===== src/rtl/pacman_move_controller.sv =====
// Per-character movement controller: buffers turn requests, steps on move ticks, wraps horizontally.
// Optional pre-turn buffering is enabled with `define TURN_BUFFER_EN.
module pacman_move_controller #(
  parameter int TILE_W   = 8,
  parameter int STEP     = 1,
  parameter int MAP_W_PX = 640,
  parameter int START_X  = 320,
  parameter int START_Y  = 368,
  parameter int RD_LAT   = 2
) (
  input  logic        clk,
  input  logic        rst_n,
  input  logic        move_tick,
  input  logic [3:0]  dir_req,
  input  logic [3:0]  valid_moves,
  output logic [10:0] pos_x,
  output logic [9:0]  pos_y,
  output logic [3:0]  cur_dir,
  output logic        step_done
);

  localparam logic [3:0] DIR_R = 4'b0001;
  localparam logic [3:0] DIR_U = 4'b0010;
  localparam logic [3:0] DIR_D = 4'b0100;
  localparam logic [3:0] DIR_L = 4'b1000;

  localparam int               CNT_W    = (RD_LAT < 1) ? 1 : $clog2(RD_LAT + 1);
  localparam logic [CNT_W-1:0] CNT_LOAD = CNT_W'(RD_LAT);
  localparam logic [10:0]      X_MASK   = 11'(TILE_W - 1);
  localparam logic [9:0]       Y_MASK   = 10'(TILE_W - 1);
  localparam logic [10:0]      X_STEP   = 11'(STEP);
  localparam logic [10:0]      X_LAST   = 11'(MAP_W_PX - STEP);
  localparam logic [9:0]       Y_STEP   = 10'(STEP);

  typedef enum logic {SETTLE, READY} state_t;

  state_t           state, state_next;
  logic [CNT_W-1:0] cnt, cnt_next;
  logic [3:0]       pend_dir, pend_next, pend_eff, dir_next;
  logic             tick_pend, tick_pend_next;
  logic [10:0]      x_next;
  logic [9:0]       y_next;
  logic             done_next;
  logic             aligned;

  // Mirror the one-hot bits: right<->left, up<->down.
  function automatic logic [3:0] reverse_dir(input logic [3:0] d);
    return {d[0], d[1], d[2], d[3]};
  endfunction

  // A fresh legal request takes part in the same cycle's decision.
  assign pend_eff = $onehot(dir_req) ? dir_req : pend_dir;
  assign aligned  = ((pos_x & X_MASK) == '0) && ((pos_y & Y_MASK) == '0);

  always_comb begin
    // NOTE: every output of this block gets a default first, so no path leaves one unassigned (no latch).
    state_next     = state;
    cnt_next       = cnt;
    pend_next      = pend_eff;
    tick_pend_next = tick_pend;
    dir_next       = cur_dir;
    x_next         = pos_x;
    y_next         = pos_y;
    done_next      = 1'b0;

    unique case (state)
      SETTLE: begin
        if (move_tick) tick_pend_next = 1'b1;
        if (cnt == '0) state_next = READY;
        else           cnt_next   = cnt - 1'b1;
      end
      READY: begin
        if (move_tick || tick_pend) begin
          tick_pend_next = 1'b0;
          if (aligned) begin
            if ((pend_eff & valid_moves) != 4'b0000) begin
              dir_next  = pend_eff;
              pend_next = 4'b0000;
            end else if ((cur_dir & valid_moves) == 4'b0000) begin
              dir_next = 4'b0000;
            end
`ifdef TURN_BUFFER_EN
            // An untaken request stays buffered for a later decision point.
`else
            pend_next = 4'b0000;
`endif
          end else if (cur_dir != 4'b0000 && pend_eff == reverse_dir(cur_dir)) begin
            dir_next  = pend_eff;
            pend_next = 4'b0000;
          end

          if (dir_next == DIR_U && pos_y < Y_STEP) dir_next = 4'b0000;

          if (dir_next != 4'b0000) begin
            done_next  = 1'b1;
            cnt_next   = CNT_LOAD;
            state_next = SETTLE;
            case (dir_next)
              DIR_R:   x_next = (pos_x == X_LAST) ? 11'd0 : pos_x + X_STEP;
              DIR_L:   x_next = (pos_x == 11'd0) ? X_LAST : pos_x - X_STEP;
              DIR_U:   y_next = pos_y - Y_STEP;
              DIR_D:   y_next = pos_y + Y_STEP;
              default: ;
            endcase
          end
        end
      end
      default: state_next = SETTLE;
    endcase
  end

  // NOTE: state registers use non-blocking assignments so all of them update together on the edge.
  always_ff @(posedge clk) begin
    if (!rst_n) begin
      state     <= SETTLE;
      cnt       <= CNT_LOAD;
      pend_dir  <= 4'b0000;
      tick_pend <= 1'b0;
      cur_dir   <= 4'b0000;
      pos_x     <= 11'(START_X);
      pos_y     <= 10'(START_Y);
      step_done <= 1'b0;
    end else begin
      state     <= state_next;
      cnt       <= cnt_next;
      pend_dir  <= pend_next;
      tick_pend <= tick_pend_next;
      cur_dir   <= dir_next;
      pos_x     <= x_next;
      pos_y     <= y_next;
      step_done <= done_next;
    end
  end

endmodule

===== config.mk =====
export PLATFORM = asap7
export DESIGN_NAME = pacman_move_controller
export DESIGN_NICKNAME = d
export VERILOG_FILES = /design/src/rtl/pacman_move_controller.sv
export SDC_FILE = /design/constraint.sdc
export NUM_CORES = 1
export LEC_CHECK = 0
export BUFFER_PORTS_ARGS = -buffer_cell BUFx2_ASAP7_75t_R
export CORE_UTILIZATION = 50
export CORNER = TC
export CTS_BUF_LIST = BUFx4_ASAP7_75t_R
export DETAILED_ROUTE_END_ITERATION = 10
export PLACE_DENSITY_LB_ADDON = 0.3
export SLEW_MARGIN = 10
export SYNTH_ARGS = -nofsm -noshare
export SYNTH_HDL_FRONTEND = slang
export SYNTH_SLANG_ARGS = --single-unit
export TNS_END_PERCENT = 10

===== constraint.sdc =====
# times in ps, capacitances in fF
create_clock -name clk -period 830 [get_ports clk]
set_input_delay 249 -clock clk [delete_from_list [all_inputs] [get_ports clk]]
set_output_delay 249 -clock clk [all_outputs]
set_load 5 [all_outputs]

Word-level counts from Yosys, hierarchy flattened. Cells that the tools add are included. W data, S select, Z words.

Input port bits: 11. Logic and storage cells: 82. Output and inout bits: 26. Bits in registers: 34.

Magnitude comparators: 1. Bitwise logic cells: 3. Reduce and logical (&&, ||, !) cells: 20. Mux-type cells: 30. Add/subtract/negate cells: 8. Equality and inequality tests: 12.

Operator list (count): $mux W4 (14); $logic_not A11 Y1 (2); $mux W11 (2); $pmux W11 S2 (1); $pmux W10 S2 (1); $reduce_bool A4 Y1 (3); $add A11 B1 Y11 const B (1); $eq A11 B10 Y1 const B (1); $sub A11 B1 Y11 const B (1); $add A10 B1 Y10 const B (1); $logic_not A10 Y1 (1); $lt A10 B1 Y1 const B (1); $sub A10 B1 Y10 const B (1); $and A4 B4 Y4 (2); $eq A4 B2 Y1 const B (2); $reduce_and A4 Y1 (2); $mux W1 (6); $mux W2 (3); $reduce_and A3 Y1 (2); $add A1 B1 Y2 (2); $eq A4 B1 Y1 const B (1); $eq A4 B3 Y1 const B (1); $eq A4 B4 Y1 (1); $eq A4 B4 Y1 const B (1); 14 further kinds (21).

Depth between registers and ports, before layout. Gate-level depths: netlist of the first run.

Depth in word-level cells: 19. Gate-level depth with buffers: 15. Gate-level depth less buffers: 11.

Worst setup path after synthesis of the first run. OpenSTA, ideal clock, no wires.

Kind: in2reg. Start point: input dir_req[3]. End point: register pos_y[9]. Setup slack: 153.3 ps. Stages: 14. Buffers on the path: 3. Arrival time: 659.2 ps. Required time: 812.5 ps. Library setup time: 17.5 ps. Cells stage by stage: BUFx6f BUFx12f AO21x1 OR3x1 AO32x1 AO221x1 AO21x1 AOI211x1 AND4x1 BUFx2 XNOR2x2 AOI211x1 XNOR2x1 AND2x2.

Longest elaborated chain between the ends: 18. Elaborated cells between the ends (all ways): 24. Classes of those cells: 2 x add/sub; 5 x eq/ne; 10 x mux; 1 x bitwise; 6 x reduce/logical.

Ends and longest elaborated chain: from (decl) (line 14) `input logic [3:0] dir_req,`; $add A1 B1 Y2 (implied by the code) (line 52) `assign pend_eff = $onehot(dir_req) ? dir_req : pend_dir;`; $add A2 B2 Y3 (implied by the code) (line 52); $eq A3 B1 Y1 (line 52); $mux W4 (*) (line 52); $eq A4 B4 Y1 or $and A4 B4 Y4 (tied branches) (line 87, 76); $logic_and A1 B1 Y1 or $reduce_bool A4 Y1 (tied branches) (line 87, 76); $mux W4 (on tied branches) (line 87, 76); $mux W4 (*) (line 75) `if (aligned) begin`; (+2 left out); $eq A4 B2 Y1 (line 92) `if (dir_next == DIR_U && pos_y < Y_STEP) dir_next = 4'b0000;`; $logic_and A1 B1 Y1 (line 92); $mux W4 (*) (line 92); $mux W4 (*) (line 73) `if (move_tick || tick_pend) begin`; $mux W4 (*) (line 66) `unique case (state)`; $eq A4 B3 Y1 or $eq A4 B2 Y1 (tied branches) (line 98) `case (dir_next)`; $reduce_bool A2 Y1 (no source line); $reduce_and A4 Y1 (no source line); to (signal assigned) (line 121) `pos_y <= 10'(START_Y);`; to (signal assigned) (line 130) `pos_y <= y_next;`; to (decl) (line 17) `output logic [9:0] pos_y,`.

Every way passes the cells marked *; elsewhere a longest branch is shown, timed or not. The select of a mux whose other input is x is not followed. A chain may end at the register's enable or synchronous reset.

Worst setup path after layout of the first run.
Start point: input dir_req[1]. End point: register pos_x[10].

Longest elaborated chain between the ends: 18. Elaborated cells between the ends (all ways): 24. Classes of those cells: 2 x add/sub; 5 x eq/ne; 10 x mux; 1 x bitwise; 6 x reduce/logical.

Ends and longest elaborated chain: $add A1 B1 Y2 (implied by the code) (line 52); $add A2 B2 Y3 (implied by the code) (line 52); $eq A3 B1 Y1 (line 52); $mux W4 (*) (line 52); $eq A4 B4 Y1 or $and A4 B4 Y4 (tied branches) (line 87, 76); $logic_and A1 B1 Y1 or $reduce_bool A4 Y1 (tied branches) (line 87, 76); $mux W4 (on tied branches) (line 87, 76); $mux W4 (*) (line 75); (+2 left out); $eq A4 B2 Y1 (line 92); $logic_and A1 B1 Y1 (line 92); $mux W4 (*) (line 92); $mux W4 (*) (line 73); $mux W4 (*) (line 66); $eq A4 B4 Y1 or $eq A4 B1 Y1 (tied branches) (line 98); $reduce_bool A2 Y1 (no source line); $reduce_and A4 Y1 (no source line); to (signal assigned) (line 120) `pos_x <= 11'(START_X);`; to (signal assigned) (line 129) `pos_x <= x_next;`; to (decl) (line 16) `output logic [10:0] pos_x,`.

Marks and branches as above.

==> results.tsv, run 1 <==
metric	value	unit
relSlewSlack	58.4	%
regToRegSetupSlack	302	ps
netlist.area_leader.share	23.4	%
yosysMostFrequentCell	INVx1	
finalSetupViolations	0	
synth.yosys.seq_area_share	23.4	%
via_per_inst	6.87	
crit_chain	BUFx2, NOR3x1, OR3x1, AO32x1, AO221x1, AO21x1, AOI211x1, AND4x1, BUFx3, OR3x1, XNOR2x2, OA211x2	
areaGrowthSynthToFinish	7.88	%
peakVddDrop	932	uV
port_buffers	36	
worst_setup_path_end_kind	flip-flop	
yosysWarnings	1	
final-max-slew-violation-count	0	
grt_usage	7.25	%
hold_viol_final	0	
yosysTopAreaCell	DFFHQNx1	
power.density	3090	nW/um2
skew	3.38	ps
hold_depth	1	
place_congestion	0.516	
fin_tns_setup	0	ps
start_util	52.1	%
cts_sinks	34	
die_height	11.2	um
grt_overflow	0	
min_from	cur_dir[2]$_SDFFE_PN0P_	
leakagePower	44.5	nW
startpoint_type	input port	
cts-htree-levels	2	
drcViolationCount	0	
tightest_slew	133	ps
yosys-top-cells-area	DFFHQNx1 23%, XNOR2x2 5.7%, AO21x1 5.6%	
cpLargestDelayFamily	simple AND/OR/NAND/NOR gates	
rsz0062_at_grt	no	
holdBufCountCts	0	
fp.dieArea	126	um2
grt_max_degree	32	
arrival	732	ps
worstHoldPathType	flip-flop to flip-flop	
io_pins	37	
die_x	11.2	um
vias	3036	
p_total	141	uW
min_to	cur_dir[2]$_SDFFE_PN0P_	
drtIter0Drc	90	
synth_commonest_cells	47 x INVx1, 34 x DFFHQNx1, 27 x AO21x1	
postCtsSetupBuffers	0	
hpwl	553	um
r2r-end	pos_x[10]$_SDFFE_PN0P_	
outcome	finished clean	
num_rows	33	
nNetsFinal	386	
clkTransAtPathRegs	22	ps
grt_pass1_vias	2859	
syn_inst	346	
critPathMaxFanout	15	
synth-seq-cells	34	
path_buf_inv	2	
wl_per_cell	1.63	um
layout_min_cycle_time	683	ps
ys.flop_type	DFFHQNx1	
worstSetupPathType	input port to flip-flop	
cts_resized	0	
n_antenna_cell	0	
postSynthNetCount	357	
cts_tree	done	
cts_buffers	5	
clockBufferDepth	2	
fmax	1.46	GHz
coreArea	81.3	um2
path_common_cell	OR3x1	
ff2ff_path_depth	11	
critPathSlowestCell	AND4x1	
avgSynthCellArea	0.122	um2
final_antenna_net_count	0	
yosysUniqueCellTypes	39	
dr.pass1.iters	3	
crit_required	880	ps
grt_pass1_wl	1210	um
timing.rr.start	pos_x[1]$_SDFFE_PN0P_	
layout-drive-gt1-share	33.0	%
drv_cap	0	
async_reset_ff_share	0	%
synth_area	42.4	um2
clock-root-buffer	BUFx4	
insertion_delay	55	ps
max_stage_delay	79	ps
fin_crit_sh	82.3	%
finalWirelength	722	um
[metal layers]
layer	up-vias	track usage (%)	wire, um
M1	1263	-	-
M4	26	2.01	52
M7	-	0	0
M6	0	0	0
M3	123	15.3	369
M5	0	2.23	25
M2	1624	15.5	275
[power by group]
group / switching [mW] / total (mW) / internal [mW]
clock: 0.0177 / 0.0298 / 0.0121
combinational: 0.0295 / 0.0518 / 0.0223
sequential: 0.00441 / 0.0596 / 0.0551
total: 0.0516 / 0.141 / 0.0895
[how the worst max path moves through the flow]
stage,from,to,slack [ps],cells after the start
finish,dir_req[1],pos_x[10]$_SDFFE_PN0P_,147,12
global route,dir_req[1],pos_x[10]$_SDFFE_PN0P_,133,12
CTS,dir_req[1],pos_x[10]$_SDFFE_PN0P_,150,12
detailed placement,dir_req[1],pos_x[10]$_SDFFE_PN0P_,93,12
global placement,dir_req[1],pos_x[10]$_SDFFE_PN0P_,97,12
floorplan,dir_req[3],pos_y[9]$_SDFFE_PN0P_,153,14
[registers in the layout, indices dropped and copies added, names as in the netlist]
| register | flops |
|---|---|
| cnt | 2 |
| cur_dir | 4 |
| pend_dir | 4 |
| pos_x | 11 |
| pos_y | 10 |
| state | 1 |
| step_done | 1 |
| tick_pend | 1 |
[layout by cell type, fill, tap and decap left out, types with 3 or more instances in the layout]
cell type,netlist,final
INVx1,47,47
BUFx2,6,36
DFFHQNx1,34,34
AO21x1,27,27
OR3x1,24,24
NAND2x1,23,23
AND2x2,22,22
AND3x1,21,21
XNOR2x2,15,15
OR4x1,10,10
AOI211x1,9,9
OA211x2,9,9
AOI21x1,8,8
AND4x1,8,8
OAI21x1,7,7
OR2x2,6,6
OA21x2,6,6
XNOR2x1,6,6
NAND3x1,5,5
BUFx4,0,5
AO31x2,4,4
NOR3x1,4,4
NOR2x1,4,4
AND5x1,4,4
OR5x1,4,4
NAND2x2,3,3
AO32x1,3,3
AO22x1,3,3
AO211x2,3,3
BUFx3,3,3
[logic make-up (layout without fill, tap and decap cells)]
group | after synthesis | count (layout) | share of synthesized area, %
buffers and inverters | 64 | 94 | 10.0
and+or+nand+nor | 142 | 142 | 33.2
xor gates and xnor gates | 22 | 22 | 8.53
AOI/OAI and AO/OA | 84 | 84 | 24.8
DFF | 34 | 34 | 23.4
[layout make-up]
type | instances | area [um2]
Fill cell | 425 | 35.6
Clock buffer | 5 | 0.510
Tap cell | 66 | 1.92
Sequential cell | 34 | 9.91
Multi-Input combinational cell | 248 | 28.2
Timing Repair Buffer | 39 | 2.89
Clock inverter | 3 | 0.204
Inverter | 47 | 2.06
[stage by stage]
step,area [um2],util (%),setup WS [ps],hold WS (ps),std cells
global placement,45.0,55.3,97.2,58.6,434
global route,45.7,56.2,133,64.4,442
finish,45.7,56.2,147,59.1,442
detailed placement,45.0,55.3,92.9,59.5,434
CTS,45.7,56.2,150,60.0,442
floorplan,42.4,-,153,56.5,346
No activity file was read; power rests on OpenSTA's default activity.
==> run 2: changes to the inputs <==
--- a/config.mk
+++ b/config.mk
@@ -5,6 +5,7 @@
 export SDC_FILE = /design/constraint.sdc
 export NUM_CORES = 1
 export LEC_CHECK = 0
+export ABC_AREA = 1
 export BUFFER_PORTS_ARGS = -buffer_cell BUFx2_ASAP7_75t_R
 export CORE_UTILIZATION = 50
 export CORNER = TC
==> constraint.sdc (replaced) <==
# times in ps, capacitances in fF
create_clock -name clk -period 670 [get_ports clk]
set_input_delay 201 -clock clk [delete_from_list [all_inputs] [get_ports clk]]
set_output_delay 201 -clock clk [all_outputs]
set_load 5 [all_outputs]
==> run 2 against run 1 <==
Compared with the run above: via count is 9.9% higher; largest cell class unchanged; clock skew is 0.082 ps higher; sequential share of layout area is 2.6 points lower.
==> results.tsv, run 2 <==
metric	value	unit	change
outcome	finished clean		
start_util	51.6	%	-0.55 points
worstHoldPathType	flip-flop to flip-flop		
num_rows	35		+6.1%
critPathSlowestCell	OR3x1		
final_common_cell	INVx1		
port_buffers	36		unchanged
worstSetupPathType	input port to flip-flop		
cts_sinks	34		unchanged
grt_overflow	0		unchanged
layout_min_cycle_time	611	ps	
arrival	649	ps	-83 ps
holdBufCountCts	0		unchanged
power.density	4600	nW/um2	+49%
crit_required	708	ps	-172 ps
final_cell_mix	63 x INVx1, 51 x NOR2x1, 44 x OAI21x1, 41 x AOI21x1, 37 x NAND2x1		
startpoint_type	input port		
yosysWarnings	1		unchanged
clockBufferDepth	2		unchanged
drv_cap	0		unchanged
place_congestion	0.556		+7.8%
final-max-slew-violation-count	0		unchanged
coreArea	91.3	um2	+12%
yosysUniqueCellTypes	36		-7.7%
final_antenna_net_count	0		unchanged
postSynthNetCount	424		+19%
crit_chain	BUFx2, NOR2x1, INVx1, OR3x1, INVx1, OAI21x1, NAND2x1, NAND2x2, NOR2x2, NOR2x1, OAI21x1, NOR2x2, AOI21x1, NAND2x2, AND2x4, NOR2x2, BUFx3, NOR2x1, AOI211x1		
rsz0062_at_grt	no		
max_stage_delay	41	ps	-38 ps
synth_commonest_cells	63 x INVx1, 51 x NOR2x1, 44 x OAI21x1		
via_per_inst	6.40		-6.8%
synth.yosys.seq_area_share	21.1	%	-2.3 points
fin_crit_sh	91.3	%	
grt_usage	7.85	%	+0.60 points
grt_util_m4	1.62	%	-0.40 points
leakagePower	49.3	nW	+11%
drtIter0Drc	32		-64%
die_height	11.7	um	+4.5%
tightest_slew	113	ps	-20.6 ps
largest_register	pos_x		
async_reset_ff_share	0	%	unchanged
synth_area	47.1	um2	+11%
skew	3.46	ps	+0.0825 ps
insertion_delay	56	ps	about the same
dpl_cell_area	51.1	um2	+14%
io_pins	37		unchanged
design_area	51.8	um2	+13%
top_usage_layer	M2		
syn_inst	413		+19%
largestRegisters	pos_x x11, pos_y x10		
largest_reg_flops	11		unchanged
cts_tree	done		
relSlewSlack	64.8	%	+6.4 points
dr.pass1.iters	2		-1
fin_tns_setup	0	ps	unchanged
fp.dieArea	137	um2	+9.1%
areaGrowthSynthToFinish	10.1	%	
n_antenna_cell	0		unchanged
fmax	1.64	GHz	
avgSynthCellArea	0.114	um2	-6.9%
grt_pass1_vias	3318		+16%
worst_setup_path_end_kind	flip-flop		
nNetsFinal	461		+19%
drcViolationCount	0		unchanged
grt_pass1_wl	1440	um	+19%
ys.flop_type	DFFHQNx1		
cts_buffers	5		unchanged
die_x	11.7	um	+4.5%
wl_per_cell	1.59	um	-2.5%
clock-root-buffer	BUFx4		
postCtsSetupBuffers	0		unchanged
hpwl	672	um	+22%
grt.m3_usage	16.9	%	+1.6 points
vias	3336		+9.9%
finalWirelength	830	um	+15%
hold_viol_final	0		unchanged
cts_resized	0		unchanged
netlist.area_leader.share	21.1	%	-2.3 points
yosysMostFrequentCell	INVx1		
yosys-top-cells-area	DFFHQNx1 21%, OAI21x1 11%, AOI21x1 10%		
hold-worst-slack	66.6	ps	+7.55 ps
p_total	239	uW	+69%
cts-htree-levels	2		unchanged
peakVddDrop	1490	uV	+60%
grt_max_degree	18		-44%
clkTransAtPathRegs	21	ps	about the same
layout-drive-gt1-share	27.5	%	-5.5 points
synth-seq-cells	34		unchanged
grt_use_m2	17.4	%	+2.0 points
finalSetupViolations	0		unchanged
yosysTopAreaCell	DFFHQNx1		
critPathMaxFanout	7		-8
-- run 2: changes by cell type in the layout (fill, tap and decap cells not counted), moves of 14 or more --
| cell | previous run | this run |
|---|---|---|
| AOI21x1 | 8 | 41 |
| AO21x1 | 27 | 9 |
| NOR2x1 | 4 | 51 |
| OAI21x1 | 7 | 44 |
| INVx1 | 47 | 63 |
| XOR2x2 | 1 | 18 |
| NAND2x1 | 23 | 37 |
-- run 2: cells by family (layout without fill, tap and decap cells) --
kind of cell | Yosys count | count (layout) | synth area share (%)
XOR/XNOR | 22 | 22 | 7.55
AO/OA/AOI/OAI | 117 | 117 | 28.6
flip-flops | 34 | 34 | 21.1
AND/OR/NAND/NOR | 155 | 155 | 32.8
buffers and inverters | 85 | 123 | 10.0
-- run 2: final timing paths --
kind / endpoint / slack (ps) / depth (start not counted) / startpoint
hold reg to reg: pos_y[1]$_SDFFE_PN0P_ / 67 / 1 / pos_y[1]$_SDFFE_PN0P_
setup / recovery: pos_x[1]$_SDFFE_PN0P_ / 59 / 19 / dir_req[2]
setup reg to reg: pos_x[1]$_SDFFE_PN0P_ / 158 / 17 / pos_x[0]$_SDFFE_PN0P_
hold / removal: pos_y[1]$_SDFFE_PN0P_ / 67 / 1 / pos_y[1]$_SDFFE_PN0P_
-- run 2: power breakdown --
| group | switching [mW] | total (mW) | internal [mW] |
|---|---|---|---|
| clock | 0.0207 | 0.0376 | 0.0169 |
| combinational | 0.0795 | 0.124 | 0.0440 |
| sequential | 0.00709 | 0.0775 | 0.0704 |
| total | 0.107 | 0.239 | 0.131 |
-- run 2: stage by stage --
step | util (%) | setup WS [ps] | std cells
final | 56.7 | 58.5 | 521
after global placement | 55.9 | 9.18 | 513
after CTS | 56.7 | 59.4 | 521
after detailed placement | 55.9 | 2.34 | 513
after global routing | 56.7 | 37.0 | 521
after floorplan | - | 20.7 | 413
-- run 2: worst max-delay path, delay by kind of cell --
kind / cells / cell delay [ps]
AO/OA/AOI/OAI: 4 / 94
buffers and inverters: 4 / 105
AND/OR/NAND/NOR: 11 / 243
-- run 2: cell type report --
cell class,count,area (um2)
clock buffer,6,0.612
timing repair buffer,45,3.47
multi-input combinational,294,32.5
inverter,70,3.22
clock inverter,2,0.117
tap,70,2.04
fill,528,39.5
sequential,34,9.91
-- run 2: per-layer routing --
| layer | wire, um | vias to the layer above |
|---|---|---|
| M1 | - | 1399 |
| M2 | 326 | 1788 |
| M3 | 430 | 124 |
| M4 | 52 | 25 |
| M5 | 20 | 0 |
| M6 | 0 | 0 |
| M7 | 0 | - |
